<file path="config.mk">
export PLATFORM = ihp-sg13g2
export DESIGN_NAME = serial_operand_sequencer_flat
export DESIGN_NICKNAME = d
export VERILOG_FILES = /design/src/rtl/serial_operand_sequencer_pkg.sv /design/src/rtl/serial_operand_sequencer_if.sv /design/src/rtl/serial_operand_sequencer_shift_reg.sv /design/src/rtl/serial_operand_sequencer.sv /design/src/flat_wrapper.sv
export SDC_FILE = /design/constraint.sdc
export NUM_CORES = 1
export LEC_CHECK = 0
export BUFFER_PORTS_ARGS = -buffer_cell sg13g2_buf_2
export CELL_PAD_IN_SITES_DETAIL_PLACEMENT = 2
export CELL_PAD_IN_SITES_GLOBAL_PLACEMENT = 2
export CORE_ASPECT_RATIO = 1.1
export CORE_MARGIN = 30
export CORE_UTILIZATION = 37
export CTS_BUF_LIST = sg13g2_buf_4
export DETAILED_ROUTE_END_ITERATION = 12
export PLACE_DENSITY = 0.86
export SLEW_MARGIN = 20
export SYNTH_ARGS = -nofsm -noshare
export SYNTH_HDL_FRONTEND = slang
export SYNTH_SLANG_ARGS = --single-unit
</file>
<file path="constraint.sdc">
create_clock -name clk -period 0.9 [get_ports clk]
set_input_delay 0 -clock clk [delete_from_list [all_inputs] [get_ports clk]]
set_output_delay 0 -clock clk [all_outputs]
set_load 0.03 [all_outputs]
</file>
<file path="src/rtl/serial_operand_sequencer_pkg.sv">
// serial_cpu_pkg: shared state and ALU function codes for the serial ALU front/back end.
package serial_cpu_pkg;
  typedef enum logic [1:0] {IDLE, PRIME, SHIFT, CAPTURE} seq_state_t;
  localparam logic [2:0] FUNC_CLR   = 3'b000;
  localparam logic [2:0] FUNC_SET   = 3'b001;
  localparam logic [2:0] FUNC_ADD   = 3'b010;
  localparam logic [2:0] FUNC_CARRY = 3'b110;
endpackage

</file>
<file path="src/rtl/serial_operand_sequencer_if.sv">
// serial_operand_sequencer_if: parallel operand request and result handshake.
interface serial_operand_sequencer_if #(parameter int WIDTH = 8);
  logic             start;
  logic [WIDTH-1:0] op_a;
  logic [WIDTH-1:0] op_b;
  logic [2:0]       op_func;
  logic             carry_init;
  logic             busy;
  logic             done;
  logic [WIDTH-1:0] result;
  logic             carry_out;
  modport master (output start, op_a, op_b, op_func, carry_init,
                  input busy, done, result, carry_out);
  modport slave  (input start, op_a, op_b, op_func, carry_init,
                  output busy, done, result, carry_out);
endinterface

</file>
<file path="src/rtl/serial_operand_sequencer_shift_reg.sv">
// serial_shift_reg: right-shifting register with parallel load and serial in/out.
module serial_shift_reg #(parameter int WIDTH = 8) (
  input  logic             clk,
  input  logic             rst,
  input  logic             i_load,
  input  logic [WIDTH-1:0] i_data,
  input  logic             i_shift,
  input  logic             i_sin,
  output logic             o_sout,
  output logic [WIDTH-1:0] o_q
);
  logic [WIDTH-1:0] r_q;
  always_ff @(posedge clk) begin
    if (rst) r_q <= '0;
    else if (i_load) r_q <= i_data;
    else if (i_shift) r_q <= {i_sin, r_q[WIDTH-1:1]};
  end
  assign o_sout = r_q[0];
  assign o_q = r_q;
endmodule

</file>
<file path="src/rtl/serial_operand_sequencer.sv">
// serial_operand_sequencer: streams operands LSB-first into a bit-serial ALU and reassembles the result.
module serial_operand_sequencer
  import serial_cpu_pkg::*;
#(parameter int WIDTH = 8) (
  input  logic clk,
  input  logic rst,
  serial_operand_sequencer_if.slave bus,
  output logic       alu_a,
  output logic       alu_b,
  output logic [2:0] alu_func,
  input  logic       alu_out,
  input  logic       alu_c_out
);
  localparam int CW = $clog2(WIDTH);
  seq_state_t       r_state, w_next;
  logic [CW-1:0]    r_cnt;
  logic [2:0]       r_func;
  logic             r_cin, r_done, r_cout;
  logic [WIDTH-1:0] r_result;
  logic             w_accept, w_shift, w_last;
  logic             w_a_sout, w_b_sout, w_r_sout;
  logic [WIDTH-1:0] w_a_q, w_b_q, w_res_q;
  logic             w_unused;
  assign w_accept = (r_state == IDLE) && bus.start;
  assign w_shift  = (r_state == SHIFT);
  assign w_last   = (r_cnt == CW'(WIDTH - 1));
  assign w_unused = &{1'b0, w_a_q, w_b_q, w_r_sout};
  serial_shift_reg #(.WIDTH(WIDTH)) u_a (
    .clk(clk), .rst(rst), .i_load(w_accept), .i_data(bus.op_a), .i_shift(w_shift),
    .i_sin(1'b0), .o_sout(w_a_sout), .o_q(w_a_q));
  serial_shift_reg #(.WIDTH(WIDTH)) u_b (
    .clk(clk), .rst(rst), .i_load(w_accept), .i_data(bus.op_b), .i_shift(w_shift),
    .i_sin(1'b0), .o_sout(w_b_sout), .o_q(w_b_q));
  serial_shift_reg #(.WIDTH(WIDTH)) u_res (
    .clk(clk), .rst(rst), .i_load(w_accept), .i_data('0), .i_shift(w_shift),
    .i_sin(alu_out), .o_sout(w_r_sout), .o_q(w_res_q));
  always_comb begin
    w_next   = r_state;
    alu_a    = 1'b0;
    alu_b    = 1'b0;
    alu_func = FUNC_CLR;
    case (r_state)
      IDLE:    w_next = bus.start ? PRIME : IDLE;
      PRIME: begin
        alu_func = r_cin ? FUNC_SET : FUNC_CLR;
        w_next   = SHIFT;
      end
      SHIFT: begin
        alu_a    = w_a_sout;
        alu_b    = w_b_sout;
        alu_func = r_func;
        w_next   = w_last ? CAPTURE : SHIFT;
      end
      CAPTURE: begin
        alu_func = r_func;
        w_next   = IDLE;
      end
      default: w_next = IDLE;
    endcase
  end
  // result/carry_out only move at CAPTURE so partial sums never leak out
  always_ff @(posedge clk) begin
    if (rst) begin
      r_state  <= IDLE;
      r_cnt    <= '0;
      r_func   <= FUNC_CLR;
      r_cin    <= 1'b0;
      r_done   <= 1'b0;
      r_result <= '0;
      r_cout   <= 1'b0;
    end else begin
      r_state <= w_next;
      r_done  <= (r_state == CAPTURE);
      if (w_accept) begin
        r_func <= bus.op_func;
        r_cin  <= bus.carry_init;
        r_cnt  <= '0;
      end
      if (w_shift && !w_last) r_cnt <= r_cnt + 1'b1;
      if (r_state == CAPTURE) begin
        r_result <= w_res_q;
        r_cout   <= alu_c_out;
      end
    end
  end
  assign bus.busy      = (r_state != IDLE);
  assign bus.done      = r_done;
  assign bus.result    = r_result;
  assign bus.carry_out = r_cout;
endmodule
</file>
<file path="src/flat_wrapper.sv">
// flat-port wrapper written by rule: the top's interface ports become plain ports
module serial_operand_sequencer_flat import serial_cpu_pkg::*;
#(parameter int WIDTH = 8)
  (clk, rst, alu_a, alu_b, alu_func, alu_out, alu_c_out, bus_start, bus_op_a, bus_op_b, bus_op_func, bus_carry_init, bus_busy, bus_done, bus_result, bus_carry_out);
  serial_operand_sequencer_if #(.WIDTH(WIDTH)) bus_i ();
  input  logic clk;
  input  logic rst;
  output logic alu_a;
  output logic alu_b;
  output logic [2:0] alu_func;
  input  logic alu_out;
  input  logic alu_c_out;
  input wire logic [$bits(bus_i.start)-1:0] bus_start;
  input wire logic [$bits(bus_i.op_a)-1:0] bus_op_a;
  input wire logic [$bits(bus_i.op_b)-1:0] bus_op_b;
  input wire logic [$bits(bus_i.op_func)-1:0] bus_op_func;
  input wire logic [$bits(bus_i.carry_init)-1:0] bus_carry_init;
  output wire logic [$bits(bus_i.busy)-1:0] bus_busy;
  output wire logic [$bits(bus_i.done)-1:0] bus_done;
  output wire logic [$bits(bus_i.result)-1:0] bus_result;
  output wire logic [$bits(bus_i.carry_out)-1:0] bus_carry_out;
  assign bus_i.start = bus_start;
  assign bus_i.op_a = bus_op_a;
  assign bus_i.op_b = bus_op_b;
  assign bus_i.op_func = bus_op_func;
  assign bus_i.carry_init = bus_carry_init;
  assign bus_busy = bus_i.busy;
  assign bus_done = bus_i.done;
  assign bus_result = bus_i.result;
  assign bus_carry_out = bus_i.carry_out;
  serial_operand_sequencer #(.WIDTH(WIDTH)) u_core (.clk(clk), .rst(rst), .bus(bus_i), .alu_a(alu_a), .alu_b(alu_b), .alu_func(alu_func), .alu_out(alu_out), .alu_c_out(alu_c_out));
endmodule
</file>
==> run summary <==
OUTCOME
----------------------------------------------------------------------------------
Status                                                                complete, but fails checks
Violated checks                                                       negative setup slack

SYNTH
----------------------------------------------------------------------------------
Average cell area after synthesis                                        16.8 um^2
Share of Yosys cell area claimed by the top area cell type                   56.6%
Total of warnings raised by yosys                                                1
Cell with the most instances after synthesis                          sg13g2_nand2_1
Top cells by area, synth                                              sg13g2_dfrbpq_1, sg13g2_nand2_1, sg13g2_a21oi_1, sg13g2_a221oi_1, sg13g2_o21ai_1
Mapped Cells                                                                   222
Post-synthesis register bit count                                               43
Unique cell type count in the Yosys netlist                                     23
Sequential cell area fraction in the yosys report                            56.6%
Predominant post-synthesis flop cell                                  sg13g2_dfrbpq_1
Ranking of synthesized cells by instance count                        sg13g2_nand2_1, sg13g2_dfrbpq_1, sg13g2_a21oi_1
Area of the mapped netlist                                               3720 um^2
Most area-hungry cell type in the Yosys netlist                       sg13g2_dfrbpq_1

CLOCKING
----------------------------------------------------------------------------------
Count of H-tree levels built during CTS                                          3
CTS tree                                                                      done
Clock slew seen by the registers of the worst setup and hold paths         0.05 ns
Clock Latency Late Sink                                                    0.24 ns
Number of CTS-inserted buffers                                                   9
Maximum count of clock buffers along a single path                               2
Clock tree root driver cell                                           sg13g2_buf_4
Clock sink count                                                                43

STA
----------------------------------------------------------------------------------
Final count of pins violating max slew                                           0
Relative slew margins                                                        92.3%
Pins over their fanout limit                                                     0
Fin worst setup slack                                                   -0.0720 ns
Total negative setup slack                                               -0.644 ns
Crit share post-route                                                         108%
Setup repair after global routing missed its margin                            yes
Tightest Pin Transition                                                   0.193 ns
Highest Clock Rate                                                        1030 MHz
Clock skew after layout                                                 0.00852 ns
Setup violations, final                                                         27
Final min period                                                          0.972 ns
Fin. Hold Viols                                                                  0

LAYOUT
----------------------------------------------------------------------------------
Final layout net count                                                         376
Number of inserted filler cells in the final layout                            622
Diode count                                                                      0
Combined area of the multi-input logic cells                             1400 um^2
Utilization after layout                                                     53.3%
Share of final-layout standard cells stronger than drive strength 1          28.8%
Area growth syn-to-layout                                                    39.1%
Post-route design area                                                   5170 um^2
Area taken by flip-flops and latches                                     2110 um^2

DIE
----------------------------------------------------------------------------------
Standard cell core area                                                  9700 um^2
Initial core utilization                                                     38.4%
Die area                                                                25700 um^2
I/O pin total                                                                   41
Die outline height                                                          165 um
Tap Cells                                                                        0
Horizontal die dimension                                                    156 um
Rows                                                                            27

CRITICAL PATH
----------------------------------------------------------------------------------
Crit path buf inv count                                                          2
Critical path data required time                                           0.98 ns
Critical path's top delay family                                      compound AO/OA/AOI/OAI gates
Cell occurring most often along the worst timing path                 sg13g2_buf_2
Startpoint type of the worst setup path                                   register
Highest cell delay on the worst timing path                                0.24 ns
Worst R2R Setup Slack                                                     -0.07 ns
Slowest-stage cell, CP                                                sg13g2_dfrbpq_2
Critical path type                                                         reg2reg
Max Fanout on Critical Path                                                      5
Arrival time of the worst setup path                                       1.05 ns
Chain of cells forming the critical path                              buf_2 -> o21ai_1 -> buf_2 -> a221oi_1
Setup crit end kind                                                       register

ROUTING
----------------------------------------------------------------------------------
Average via count per standard cell                                           5.59
Final WL                                                                  10600 um
Routed length on Metal4                                                     175 um
Routed length per placed instance                                          30.1 um
Sum of routed wire segments on Metal2                                      6610 um
DR pass1 iterations                                                              6
Metal3 wire length                                                         3860 um
DRC Markers                                                                      0
DRT antenna net count                                                            0
DRC marker count from the first detailed-route iteration                       133
Vias after detailed routing                                                   1979

PLACED DESIGN
----------------------------------------------------------------------------------
Count of buffers inserted at the top-level ports                                40
Placed Instance Area                                                     4420 um^2
GP Congestion                                                                0.478
Detailed placement HPWL                                                    6650 um

POWER
----------------------------------------------------------------------------------
Power per Cell Area                                                    788 nW/um^2
Leakage                                                                     304 nW
Peak supply drop                                                         0.00911 V

GRT
----------------------------------------------------------------------------------
Number of global-route vias before repair                                     2116
Overflow after GRT                                                               0
Total global routing track utilization                                       5.10%
Antenna violations before repair                                                 0
Global-route wire length before repair                                    14500 um
Maximum number of pins on one net before global-route repair                     9

HOLD PATH
----------------------------------------------------------------------------------
Worst hold path class                                                       in2reg

RUN
----------------------------------------------------------------------------------
Count of max-cap constraint violations                                           0

[what timing repair did]
item	CTS	global route
pin swaps	2	11
setup buffers	9	4
hold buffers	11	1
hold endpoints to repair	11	1
setup endpoints to repair	42	41
gates resized for setup	14	40
[worst reg2reg max path: stages (launching register included)]
cell and delay (ns):
sg13g2_dfrbpq_2 0.24, sg13g2_buf_2 0.12, sg13g2_o21ai_1 0.12, sg13g2_buf_2 0.13
sg13g2_a221oi_1 0.20
[per-stage QoR]
step / hold slack, ns / total power, mW / setup WS (ns) / instances
after floorplan: 0.101 / 2.98 / 0.0946 / 264
after global placement: 0.159 / 3.07 / -0.0306 / 315
after detailed placement: 0.161 / 3.09 / -0.0687 / 315
after CTS: 0.00253 / 3.99 / -0.0207 / 349
after global routing: -0.00413 / 4.22 / -0.135 / 354
final: 0.00699 / 4.08 / -0.0720 / 354
[kinds of logic (layout without fill, tap and decap cells)]
group	Yosys count	in the layout	share of synthesized area [%]
simple gates	83	83	17.7
compound gates	62	62	17.4
flops	43	43	56.6
buf+inv	33	123	8.09
other cells	1	43	0.195
[report_power, final]
group	switching [mW]	internal, mW	total, mW
Clock	0.475	0.385	0.859
Combinational	0.270	0.227	0.497
Sequential	0.0302	2.69	2.72
Total	0.775	3.30	4.08
[path summary, 6_finish.rpt]
path	start	endpoint	cells past startpoint
setup / recovery	u_core.r_state[1]	u_core.u_a.o_q[0]	4
hold / removal	bus_op_b[2]	u_core.u_b.o_q[2]	3
setup reg to reg	u_core.r_state[1]	u_core.u_a.o_q[0]	4
hold reg to reg	u_core.u_res.o_q[0]	u_core.u_res.o_q[0]	2
[layout by cell type, fill, tap and decap left out]
cell type	n
sg13g2_and2_2	1
sg13g2_nor2_2	3
sg13g2_nor2b_2	1
sg13g2_nor3_2	1
sg13g2_nand2_2	13
sg13g2_nand3_1	2
sg13g2_a21o_1	2
sg13g2_tiehi	43
sg13g2_buf_16	1
sg13g2_nand2b_1	3
sg13g2_nand2b_2	2
sg13g2_nand4_1	2
sg13g2_o21ai_1	17
sg13g2_buf_8	9
sg13g2_buf_2	46
sg13g2_nor3_1	1
sg13g2_buf_1	18
sg13g2_dfrbpq_2	2
sg13g2_dlygate4sd3_1	12
sg13g2_a221oi_1	14
sg13g2_nand2_1	49
sg13g2_a21oi_1	22
sg13g2_inv_1	21
sg13g2_buf_4	15
sg13g2_and2_1	3
sg13g2_dfrbpq_1	41
sg13g2_inv_8	1
sg13g2_a21oi_2	7
sg13g2_nor2_1	2
[sequential cells by signal, summed over array words and instances (netlist names)]
register              flops
u_core.u_a.o_q            8
u_core.u_res.o_q          8
u_core.bus.carry_out      1
u_core.r_func             3
u_core.r_cin              1
u_core.r_state            2
u_core.bus.done           1
u_core.bus.result         8
u_core.u_b.o_q            8
u_core.r_cnt              3
[cell type report]
| type | count | area share, % |
|---|---|---|
| sequential | 43 | 40.8 |
| multi-input combinational | 145 | 27.1 |
| timing repair buffer | 92 | 21.0 |
| tie | 43 | 6.03 |
| clock buffer | 9 | 2.52 |
| inverter | 17 | 2.03 |
| clock inverter | 5 | 0.526 |
[layer usage]
metal | global-route usage, % | part of all wire (%)
Metal2 | 14.4 | 62
Metal5 | 0 | 0
Metal4 | 0.0897 | 1.6
Metal3 | 6.83 | 36
Power figures use the tool's default switching activity.
